### src/rtl/mm_job_arbiter.sv
// Two-requester round-robin front end for a shared 2x2 matrix multiplier (one DW x DW product per cycle).
// Build option: define MM_SAT_EN for unsigned saturation of result elements; default wraps modulo 2^DW.
module mm_job_arbiter #(
  parameter int unsigned DW      = 8,
  parameter int unsigned RR_INIT = 0
) (
  input  logic            clk,
  input  logic            rst_n,
  input  logic [1:0]      req,
  input  logic [4*DW-1:0] a0,
  input  logic [4*DW-1:0] b0,
  input  logic [4*DW-1:0] a1,
  input  logic [4*DW-1:0] b1,
  output logic [1:0]      gnt,
  output logic            busy,
  output logic            res_valid,
  input  logic            res_ready,
  output logic            res_id,
  output logic [4*DW-1:0] res_c
);

  localparam int unsigned MW = 4 * DW;
  localparam int unsigned PW = 2 * DW;
  localparam int unsigned AW = 2 * DW + 1;

  typedef enum logic [1:0] {
    ST_IDLE = 2'd0,
    ST_MAC  = 2'd1,
    ST_DONE = 2'd2
  } state_e;

  state_e          state_q, state_d;
  logic [2:0]      step_q, step_d;
  logic            rr_ptr_q, rr_ptr_d;
  logic [1:0]      gnt_q, gnt_d;
  logic            busy_q, busy_d;
  logic            res_valid_q, res_valid_d;
  logic            res_id_q, res_id_d;
  logic [MW-1:0]   a_q, a_d;
  logic [MW-1:0]   b_q, b_d;
  logic [AW-1:0]   acc_q [4];
  logic [AW-1:0]   acc_d [4];

  logic [DW-1:0]   a_arr [4];
  logic [DW-1:0]   b_arr [4];
  logic [1:0]      a_idx, b_idx, c_idx;
  logic [PW-1:0]   prod;
  logic            win;

  // Unpack captured operands into element arrays for the step-indexed mux.
  for (genvar g = 0; g < 4; g++) begin : g_el
    assign a_arr[g] = a_q[DW*g +: DW];
    assign b_arr[g] = b_q[DW*g +: DW];
  end

  // Step k: c = k>>1 selects the accumulator, t = k&1 the inner-product term.
  assign c_idx = step_q[2:1];
  assign a_idx = {step_q[2], step_q[0]};
  assign b_idx = {step_q[0], step_q[1]};
  assign prod  = PW'(a_arr[a_idx]) * PW'(b_arr[b_idx]);

  assign win = (req == 2'b10) ? 1'b1 :
               (req == 2'b01) ? 1'b0 : rr_ptr_q;

  always_comb begin
    state_d     = state_q;
    step_d      = step_q;
    rr_ptr_d    = rr_ptr_q;
    gnt_d       = 2'b00;
    busy_d      = busy_q;
    res_valid_d = res_valid_q;
    res_id_d    = res_id_q;
    a_d         = a_q;
    b_d         = b_q;
    for (int i = 0; i < 4; i++) acc_d[i] = acc_q[i];

    case (state_q)
      ST_IDLE: begin
        if (req != 2'b00) begin
          state_d  = ST_MAC;
          gnt_d    = win ? 2'b10 : 2'b01;
          res_id_d = win;
          a_d      = win ? a1 : a0;
          b_d      = win ? b1 : b0;
          step_d   = 3'd0;
          busy_d   = 1'b1;
          for (int i = 0; i < 4; i++) acc_d[i] = '0;
        end
      end
      ST_MAC: begin
        acc_d[c_idx] = acc_q[c_idx] + AW'(prod);
        step_d       = step_q + 3'd1;
        if (step_q == 3'd7) begin
          state_d     = ST_DONE;
          res_valid_d = 1'b1;
        end
      end
      ST_DONE: begin
        // Hand priority to the other requester once the result is consumed.
        if (res_ready) begin
          state_d     = ST_IDLE;
          res_valid_d = 1'b0;
          busy_d      = 1'b0;
          rr_ptr_d    = ~res_id_q;
        end
      end
      default: state_d = ST_IDLE;
    endcase
  end

  always_ff @(posedge clk or negedge rst_n) begin
    if (!rst_n) begin
      state_q     <= ST_IDLE;
      step_q      <= 3'd0;
      rr_ptr_q    <= 1'(RR_INIT);
      gnt_q       <= 2'b00;
      busy_q      <= 1'b0;
      res_valid_q <= 1'b0;
      res_id_q    <= 1'b0;
      a_q         <= '0;
      b_q         <= '0;
      for (int i = 0; i < 4; i++) acc_q[i] <= '0;
    end else begin
      state_q     <= state_d;
      step_q      <= step_d;
      rr_ptr_q    <= rr_ptr_d;
      gnt_q       <= gnt_d;
      busy_q      <= busy_d;
      res_valid_q <= res_valid_d;
      res_id_q    <= res_id_d;
      a_q         <= a_d;
      b_q         <= b_d;
      for (int i = 0; i < 4; i++) acc_q[i] <= acc_d[i];
    end
  end

  // Reduce each accumulator to DW bits; held constant through DONE.
  for (genvar g = 0; g < 4; g++) begin : g_res
`ifdef MM_SAT_EN
    assign res_c[DW*g +: DW] = (|acc_q[g][AW-1:DW]) ? {DW{1'b1}} : acc_q[g][DW-1:0];
`else
    assign res_c[DW*g +: DW] = acc_q[g][DW-1:0];
`endif
  end

  assign gnt       = gnt_q;
  assign busy      = busy_q;
  assign res_valid = res_valid_q;
  assign res_id    = res_id_q;

endmodule

### config.mk
export PLATFORM = ihp-sg13g2
export DESIGN_NAME = mm_job_arbiter
export DESIGN_NICKNAME = d
export VERILOG_FILES = /design/src/rtl/mm_job_arbiter.sv
export SDC_FILE = /design/constraint.sdc
export NUM_CORES = 1
export LEC_CHECK = 0
export BUFFER_PORTS_ARGS = -buffer_cell sg13g2_buf_1
export CORE_MARGIN = 20
export CORE_UTILIZATION = 40
export CTS_CLUSTER_DIAMETER = 120
export DETAILED_ROUTE_END_ITERATION = 6
export GPL_TIMING_DRIVEN = 0
export PLACE_DENSITY = 0.64
export SETUP_SLACK_MARGIN = 0.15
export SYNTH_ARGS = -nofsm -noshare
export SYNTH_HDL_FRONTEND = slang
export SYNTH_SLANG_ARGS = --single-unit
### constraint.sdc
create_clock -name clk -period 1.9 [get_ports clk]
set_input_delay 0.285 -clock clk [delete_from_list [all_inputs] [get_ports clk]]
set_output_delay 0.285 -clock clk [all_outputs]
set_load 0.005 [all_outputs]
# Yosys cells after proc, flatten, opt, wreduce, memory -nomap -nowiden
# Index checks and enable logic that the tools add are counted.
# W data, S select, Z words.
[totals] out_inout_bits=37 regBits=143 wordCells=76
[classes] addsub=2 bitwise=4 n_lt_le_gt_ge=4 n_mux=32 mul=1 n_eq_ne=8 reduce_logical=12
[op_table] op="$pmux W68 S2" n=1
[op_table] op="$bwmux W68" n=1
[op_table] op="$mux W68" n=1
[op_table] op="$mux W32" n=2
[op_table] op="$mux W17" n=3
[op_table] op="$bmux W17 S2" n=1
[op_table] op="$demux W17 S2" n=1
[op_table] op="$bmux W8 S2" n=2
[op_table] op="$mux W8" n=4
[op_table] op="$add A17 B16 Y17" n=1
[op_table] op="$mul A8 B8 Y16" n=1
[op_table] op="$mux W2" n=6
[op_table] op="$ge A3 B3 Y1 const B" n=3
[op_table] op="$not A2 Y3" n=3
[op_table] op="$reduce_and A3 Y1" n=3
[op_table] op="$reduce_bool A2 Y1" n=4
[op_table] op="$ne A2 B2 Y1 const B" n=3
[op_table] op="$pmux W2 S3" n=1
[op_table] op="$pmux W3 S2" n=1
[op_table] op="$reduce_and A2 Y1" n=3
[op_table] op="$mux W1" n=5
[op_table] op="$eq A2 B1 Y1 const B" n=2
[op_table] op="$eq A2 B2 Y1 const B" n=2
[op_table] op="$pmux W1 S2" n=2
[op_table] op="7 further kinds" n=7

# Logic depth before layout (Yosys ltp)
# Gate-level depths: netlist (run 1).
[logic_depth] word_depth=8 depth_mapped=17 mapped_depth_nobuf=12

# Worst setup path after synthesis (run 1)
# Ideal clock, no wire load.
[synth_path] kind="register -> register" startpoint="register step_q[1]" endpoint="register acc_q (netlist bit res_c[15])" arrival_time_ns=2.020 setup_slack_ns=-0.239 synth_period_minus_slack_ns=2.139 n_path_buf=2 setup_time_ns=0.119 stages_incl_launch_ff=15 cell_sequence="dfrbpq_1 buf_16 buf_16 mux4_1 nand2_2 xnor2_1 xnor2_1 xor2_1 xnor2_1 nor3_1 a21o_1 nor4_1 xnor2_1 xnor2_1 mux2_1"
[synth_between] elab_chain_cells=8
[synth_rtl] element="start, declared" line_no="33" source="logic [2:0] step_q, step_d;"
[synth_rtl] element="start signal, assigned" line_no="125" source="step_q <= step_d;"
[synth_rtl] element="$not A2 Y3 (not written as such)" line_no="60" source="assign prod = PW'(a_arr[a_idx]) * PW'(b_arr[b_idx]);"
[synth_rtl] element="$bmux W8 S2" line_no="60"
[synth_rtl] element="$mux W8 (not written as such) (2 in a row)" line_no="60"
[synth_rtl] element="$mul A8 B8 Y16" line_no="60"
[synth_rtl] element="$add A17 B16 Y17" line_no="91" source="acc_d[c_idx] = acc_q[c_idx] + AW'(prod);"
[synth_rtl] element="$bwmux W68 (*)" line_no="91"
[synth_rtl] element="$pmux W68 S2 (*)" line_no="77" source="case (state_q)"
[synth_rtl] element="end, declared" line_no="41" source="logic [AW-1:0] acc_q [4];"
# Every way passes the cells marked *; elsewhere a longest branch is shown, timed or not. The select of a mux whose other input is x is not followed.
# A chain may end at the register's enable or synchronous reset.

# Final worst setup path (run 1)
[layout_path] startpoint="register step_q[2]" endpoint="register acc_q (netlist bit res_c[7])"
# The elaborated chain is that of the path after synthesis.

==> flow_summary.yaml, run 1 <==
clock_network:
  clock_sinks: 107
  cts_hold_buf: 0
  clock_latency_ns: 0.30
  cts_tree: "done"
  htree_levels: 4
  clk_pin_slew_ns: 0.03
  clk_path_buf_depth: 2
  clockRootBuffer: "buf_8"
  numCtsBuffers: 17
hold_path:
  min_path_type: "in2reg"
  hold_depth: 3
  hp-start: "a0[19]"
  min_to: "a_q[19]"
critical_path:
  reg2reg_depth: 15
  cp-end-kind: "flip-flop"
  worstPathRequired_ns: 2.08
  slowest_stage: "mux4_1"
  path_class: "reg2reg"
  cp.arrival_ns: 2.63
  critPathMaxStageDelay_ns: 0.28
  r2r-end: "res_c[7]"
  path_cells: "buf_8 > buf_8 > buf_4 > buf_4 > mux4_1 > xor2_1 > xnor2_1 > xnor2_1 > nor3_1 > a21o_1 > nor4_2 > xnor2_1 > xnor2_1 > buf_8 > mux2_1"
  r2r_slack_ns: -0.54
  critPathLaunch: "step_q[2]"
  crit_path_frequent_cell: "xnor2_1"
  crit_fanout: 8
  start_kind: "flip-flop"
  rr_startpoint: "step_q[2]"
cells_and_area:
  final_area_mm2: 0.0163
  final_nets: 1281
  final_common_cell: "buf_1"
  antenna_cells: 0
  area_growth_pct: 29.3
  final_cell_mix: "buf_1, nand2_1, o21ai_1"
  final_cells: 1161
  seq_area_mm2: 0.00525
  n_fill_cell: 1785
  multi_input_area_mm2: 0.00676
  drive_gt1_frac: 0.102
global_route:
  grt_use_total: 0.0914
  antenna_found_initial: 0
  grt_pass1_wl_um: 49200
  grt_pass1_vias: 7004
  grt_overflow: 0
  grt_max_degree: 17
synth:
  yosys_most_used_dff: "dfrbpq_1"
  synth_comb_area_leader: "simple AND/OR/NAND/NOR gates"
  synth-seq-area-share: 0.416
  synth-seq-cells: 107
  synth_area_per_cell_um2: 15.5
  synth_area_leaders: "dfrbpq_1, nand2_1, o21ai_1, mux4_1, xnor2_1"
  synthesis.area_mm2: 0.0126
  synth_compound_gate_area_share: 0.156
  synthCells: 814
  yosys.cell_types.count: 31
  yosys_warnings: 1
  synthMuxAreaShare: 0.0812
  yosysTopAreaCell: "dfrbpq_1"
  syn_nets: 947
  yosys.area.top_type_share: 0.416
  synth_xor_area_frac: 0.0738
  synthSimpleGateAreaFrac: 0.214
outcome:
  violations: "fanout limit, setup timing"
  status: "complete, but fails checks"
floorplan:
  die_w_um: 217
  tap_cells: 0
  die_h_um: 217
  core_area_mm2: 0.0308
  start_util: 0.409
  row_count: 46
  design.die.area_mm2: 0.0473
  io-pin-count: 170
detailed_routing:
  vias_per_cell: 5.80
  drt_iter0_markers: 270
  drt_wl_total_um: 32900
  wl_per_cell_um: 28.3
  ant_nets: 0
  drt_first_pass_iters: 4
  vias: 6733
  drcViolationCount: 0
sta:
  max-slew-margin-rel: 0.884
  fin_crit_sh: 1.29
  min_period_ns: 2.44
  fin_setup_tns_ns: -9.96
  hold_viol: 0
  fmax_mhz: 409
  finalSetupViolCount: 24
  finalMaxSlewViolations: 0
  setup_ws_ns: -0.543
  fin_worst_skew_ns: 0.00399
  tightest_slew_ns: 0.290
  fanout_violations: 1
  rsz0062_at_grt: "yes"
placed_design:
  dp_slack_ns: -1.29
  io_buffer_count: 169
  finalWeightedCongestion: 0.592
  dp_hpwl_um: 26300
  dpl.cell_count: 1052
  placed_cell_area_mm2: 0.0143
run:
  maxCapViolCount: 0
==> Yosys cell counts, drive strengths merged (2+ instances only) <==
library cell and count:
a21o 9, a21oi 82, a221oi 2, a22oi 4, and2 71, buf 61
dfrbpq 107, inv 9, mux2 6, mux4 24, nand2 181, nand2b 8
nand3 22, nand3b 2, nand4 6, nor2 22, nor2b 4, nor3 9
o21ai 113, or2 6, xnor2 51, xor2 13
==> layer usage <==
layer / part of all wire / routed length [µm] / track usage / vias up
Metal1: - / - / - / 3560
Metal4: 0.032 / 1040 / 0.00315 / 0
Metal2: 0.53 / 17500 / 0.228 / 3017
Metal5: 0 / 0 / 0 / -
Metal3: 0.44 / 14300 / 0.144 / 156
==> logic make-up (layout without fill, tap and decap cells) <==
family,count (synthesis),count (layout)
multiplexers,30,30
buffers and inverters,70,417
XOR/XNOR,64,64
AND/OR/NAND/NOR,333,333
flip-flops,107,107
AO/OA/AOI/OAI,210,210
==> stage by stage <==
| stage | utilization | hold WS (ns) |
|---|---|---|
| floorplan | - | 0.262 |
| global placement | 0.450 | 0.271 |
| detailed placement | 0.466 | 0.275 |
| CTS | 0.521 | 0.171 |
| global route | 0.529 | 0.174 |
| finish | 0.529 | 0.188 |
==> worst max path at each step <==
stage                           end  slack (ns)  depth (start not counted)
after floorplan           res_c[15]       -0.17                         14
after global placement      a_q[18]       -1.22                          1
after detailed placement   res_c[7]       -1.29                         16
after CTS                  res_c[7]       -0.50                         21
after global routing       res_c[5]       -0.69                         18
final                      res_c[7]       -0.54                         15
==> repair_timing <==
action	4_1_cts	5_1_grt
gates resized for setup	63	32
setup endpoints to repair	68	83
setup buffers	63	14
pin swaps	44	41
==> worst max-delay path, delay by kind of cell, from the launching register on <==
family / cells / cell delay, ns
buffers and inverters: 5 / 0.51
AND/OR/NAND/NOR: 2 / 0.26
multiplexers: 2 / 0.37
AO/OA/AOI/OAI: 1 / 0.12
flip-flops: 1 / 0.19
XOR/XNOR: 5 / 0.86
==> state kept, by name, indices dropped and copies added, names as in the netlist <==
signal,count
a_q,32
gnt,2
busy,1
b_q,32
res_id,1
res_valid,1
rr_ptr_q,1
res_c,32
step_q,3
state_q,2
==> layout make-up <==
| class | count | share of cell area |
|---|---|---|
| repair buffers | 315 | 0.162 |
| clock buffers | 27 | 0.0505 |
| plain buffers | 61 | 0.0455 |
| flip-flops and latches | 107 | 0.322 |
| inverters | 9 | 0.00301 |
| clock inverters | 5 | 0.00167 |
| multi-input cells | 637 | 0.415 |
Power of run 1 is not shown: default switching activity piles up to over one toggle a cycle in this logic, so the estimate is an artifact.
==> run 2, diff against run 1 <==
- CORE_MARGIN: 20 -> unset
- SETUP_SLACK_MARGIN: 0.15 -> 0.2
==> flow_summary.yaml, run 2 (synthesis gave the netlist of run 1 again) <==
outcome:
  status: "complete, but fails checks"
  violations: "fanout limit, setup timing"
global_route:
  antenna_found_initial: 0
  grt_pass1_vias: 6974
  grt_max_degree: 17
  metal3_usage: 0.151
  grt_overflow: 0
  grt_pass1_wl_um: 49700
  grtUsagemetal2: 0.249
  busiest_layer: "Metal2"
  use_metal4: 0.000979
  grt_use_total: 0.0977
detailed_routing:
  vias_per_cell: 5.84
  drt_wl_total_um: 32800
  drt_first_pass_iters: 5
  drt_iter0_markers: 424
  wl_metal4_um: 994
  drcViolationCount: 0
  vias: 6733
  ant_nets: 0
  metal2_length_um: 17600
  dr_wl_metal3_um: 14200
  wl_per_cell_um: 28.5
clock_network:
  cts_hold_buf: 0
  clock_sinks: 107
  clock_latency_ns: 0.30
  clk_path_buf_depth: 2
  cts_tree: "done"
  clockRootBuffer: "buf_8"
  clk_pin_slew_ns: 0.03
  htree_levels: 4
  numCtsBuffers: 17
placed_design:
  finalWeightedCongestion: 0.583
  io_buffer_count: 169
  placed_cell_area_mm2: 0.0144
  dp_hpwl_um: 26100
cells_and_area:
  final_cell_mix: "buf_1, nand2_1, o21ai_1"
  final_common_cell: "buf_1"
  seq_area_mm2: 0.00525
  final_area_mm2: 0.0162
  drive_gt1_frac: 0.0954
  final_nets: 1274
  n_fill_cell: 1786
  multi_input_area_mm2: 0.00673
  antenna_cells: 0
  area_growth_pct: 28.7
sta:
  rsz0062_at_grt: "yes"
  fin_crit_sh: 1.33
  min_period_ns: 2.53
  fin_worst_skew_ns: 0.00481
  fanout_violations: 1
  hold_viol: 0
  finalMaxSlewViolations: 0
  finalSetupViolCount: 24
  fin_setup_tns_ns: -12.17
  tightest_slew_ns: 0.293
  fmax_mhz: 395
  max-slew-margin-rel: 0.883
  setup_ws_ns: -0.633
critical_path:
  cp-end-kind: "flip-flop"
  cp.arrival_ns: 2.70
  crit_fanout: 5
  start_kind: "flip-flop"
  path_class: "reg2reg"
  worstPathRequired_ns: 2.07
floorplan:
  io-pin-count: 170
  start_util: 0.409
  design.die.area_mm2: 0.0451
  tap_cells: 0
  core_area_mm2: 0.0308
  die_h_um: 212
  row_count: 46
  die_w_um: 212
run:
  maxCapViolCount: 0
hold_path:
  min_path_type: "in2reg"
[run 2: changes by cell type in the layout (fill, tap and decap cells not counted)]
cell,previous run,this run
a21oi_2,4,5
and2_2,2,1
a21oi_1,78,77
nand2_1,155,164
buf_2,28,25
and2_1,69,70
buf_4,10,13
nand2_2,26,17
buf_1,326,318
[run 2: worst max-delay path, stage by stage, from the launching register on]
cell and delay [ns]:
dfrbpq_2 0.20, buf_16 0.08, buf_16 0.06, buf_16 0.07
mux4_1 0.28, buf_8 0.11, buf_16 0.07, buf_1 0.08
buf_8 0.08, xnor2_1 0.13, buf_1 0.11, buf_1 0.07
buf_1 0.07, buf_2 0.07, buf_1 0.07, buf_2 0.07
buf_1 0.07, buf_1 0.07, buf_1 0.06, buf_1 0.07
nand2_2 0.07, xnor2_1 0.11, xnor2_1 0.18, nand2_1 0.09
o21ai_1 0.06
[run 2: timing repair]
| action | CTS | global route |
|---|---|---|
| pin swaps | 41 | 17 |
| setup endpoints to repair | 83 | 80 |
| setup buffers | 61 | 8 |
| gates resized for setup | 74 | 17 |
[run 2: final timing paths]
kind | startpoint | end | slack, ns | cells past startpoint
setup / recovery | step_q[1] | res_c[18] | -0.63 | 24
hold / removal | b0[12] | b_q[12] | 0.19 | 3
setup reg to reg | step_q[1] | res_c[18] | -0.63 | 24
hold reg to reg | b_q[12] | b_q[12] | 0.28 | 2
max in group asynchronous | rst_n | a_q[28] | 0.87 | 5
min in group asynchronous | rst_n | res_c[7] | 0.32 | 2
[run 2: cell type report]
cell class | instances | share of cell area
timing repair buffer | 308 | 0.161
multi-input combinational | 637 | 0.415
sequential | 107 | 0.324
clock buffer | 26 | 0.0502
clock inverter | 5 | 0.00168
buffer | 61 | 0.0458
inverter | 9 | 0.00302
[run 2: metrics by stage]
stage / worst slack, ns / util / cells / hold slack, ns
after global placement: -1.25 / 0.450 / 983 / 0.271
after CTS: -0.536 / 0.523 / 1145 / 0.168
after floorplan: -0.170 / - / 814 / 0.262
final: -0.633 / 0.526 / 1153 / 0.187
after detailed placement: -1.28 / 0.466 / 1053 / 0.276
after global routing: -0.757 / 0.526 / 1153 / 0.178
[run 2: layer usage]
layer / vias up / part of all wire
Metal4: 2 / 0.030
Metal5: - / 0.00055
Metal2: 3028 / 0.54
Metal3: 168 / 0.43
Metal1: 3535 / -
Power of run 2 is left out for the same reason.
==> run 3, diff against run 2 <==
- CAP_MARGIN: unset -> 20
- PLACE_DENSITY: 0.64 -> 0.62
- clock period: 1.9 -> 2.8 ns (I/O delays scaled with it)
==> flow_summary.yaml, run 3 (synthesis gave the netlist of run 1 again) <==
critical_path:
  r2r-end: "res_c[23]"
  reg2reg_depth: 20
  path_class: "reg2reg"
  worstPathRequired_ns: 2.97
  crit_path_end: "res_c[23]"
  crit_fanout: 8
  rr_startpoint: "step_q[0]"
  critPathLaunch: "step_q[0]"
  cp.arrival_ns: 2.66
  r2r_slack_ns: 0.31
  start_kind: "flip-flop"
  cp-end-kind: "flip-flop"
detailed_routing:
  drcViolationCount: 0
  dr_wl_metal3_um: 14000
  drt_iter0_markers: 385
  wl_per_cell_um: 28.5
  vias: 6639
  ant_nets: 0
  metal2_length_um: 17800
  wl_metal4_um: 586
  vias_per_cell: 5.83
  drt_first_pass_iters: 5
  drt_wl_total_um: 32400
global_route:
  use_metal4: 0
  grt_use_total: 0.0943
  grt_pass1_vias: 6783
  busiest_layer: "Metal2"
  grt_overflow: 0
  antenna_found_initial: 0
  metal3_usage: 0.148
  grt_max_degree: 17
  grt_pass1_wl_um: 48000
  grtUsagemetal2: 0.238
clock_network:
  clk_path_buf_depth: 2
  cts_tree: "done"
  clock_sinks: 107
  clock_latency_ns: 0.30
  numCtsBuffers: 17
  htree_levels: 4
  clockRootBuffer: "buf_8"
  clk_pin_slew_ns: 0.03
floorplan:
  core_area_mm2: 0.0308
  tap_cells: 0
  io-pin-count: 170
  start_util: 0.409
  row_count: 46
  design.die.area_mm2: 0.0451
  die_h_um: 212
  die_w_um: 212
cells_and_area:
  antenna_cells: 0
  area_growth_pct: 26.3
  drive_gt1_frac: 0.0782
  final_cell_mix: "buf_1, nand2_1, o21ai_1"
  final_common_cell: "buf_1"
  final_nets: 1268
  final_util: 0.516
placed_design:
  dp_hpwl_um: 26100
  dp_slack_ns: -0.450
  finalWeightedCongestion: 0.590
  io_buffer_count: 169
sta:
  fmax_mhz: 402
  finalMaxSlewViolations: 0
  finalSetupViolCount: 0
  rsz0062_at_grt: "no"
  fanout_violations: 1
  fin_crit_sh: 0.889
  max-slew-margin-rel: 0.813
  tightest_slew_ns: 0.469
  min_period_ns: 2.49
  setup_ws_ns: 0.311
  fin_worst_skew_ns: 0.00600
  hold_viol: 0
outcome:
  violations: "fanout limit"
  status: "complete, but fails checks"
hold_path:
  hold_depth: 2
  min_path_type: "reg2reg"
run:
  maxCapViolCount: 0
-- run 3: changes by cell type in the layout (fill, tap and decap cells not counted), sizes merged --
cell	change
buf	-15
-- run 3: cell type report --
type                    instances  area (µm²)
fillers                      1835       14900
multi-input cells             637        6680
flip-flops and latches        107        5250
repair buffers                302        2440
clock buffers                  17         749
plain buffers                  61         715
inverters                       9        49.0
clock inverters                 5        27.2
-- run 3: worst max-delay path: stages, from the launching register on --
cell	delay, ns
dfrbpq_2	0.20
buf_16	0.08
buf_16	0.07
buf_16	0.07
mux4_1	0.27
buf_8	0.11
buf_16	0.07
a22oi_1	0.11
o21ai_1	0.11
xnor2_1	0.16
xor2_1	0.22
buf_1	0.12
nand3_1	0.08
nand4_1	0.07
nor2_2	0.05
buf_2	0.08
nand2_1	0.04
nand3_1	0.08
xnor2_1	0.11
buf_2	0.12
mux2_1	0.13
-- run 3: stage by stage --
stage          hold WS (ns)  TNS (ns)  std cells  instance area [µm²]
2_1_floorplan         0.262         0        814                12600
3_3_place_gp          0.272    -46.89        983                13800
3_5_place_dp          0.277     -3.29       1054                14300
4_1_cts               0.285         0       1093                15300
5_1_grt               0.291         0       1138                15900
6_report              0.282         0       1138                15900
-- run 3: per-layer routing --
| layer | vias up | part of all wire |
|---|---|---|
| Metal5 | - | 0 |
| Metal4 | 0 | 0.018 |
| Metal2 | 3020 | 0.55 |
| Metal3 | 97 | 0.43 |
| Metal1 | 3522 | - |
-- run 3: repair_timing --
item,CTS,global route
resized for setup,18,39
pin swaps,16,36
endpoints found under the setup margin,16,16
setup buffers,17,45
hold buffers,0,0
-- run 3: how the worst min path moves through the flow --
| stage | start | end | slack (ns) |
|---|---|---|---|
| 6_report | a_q[10] | a_q[10] | 0.28 |
| 4_1_cts | b_q[9] | b_q[9] | 0.29 |
| 3_5_place_dp | b_q[9] | b_q[9] | 0.28 |
| 2_1_floorplan | a_q[10] | a_q[10] | 0.26 |
| 3_3_place_gp | b_q[9] | b_q[9] | 0.27 |
| 5_1_grt | b_q[9] | b_q[9] | 0.29 |
Power of run 3 is left out for the same reason.
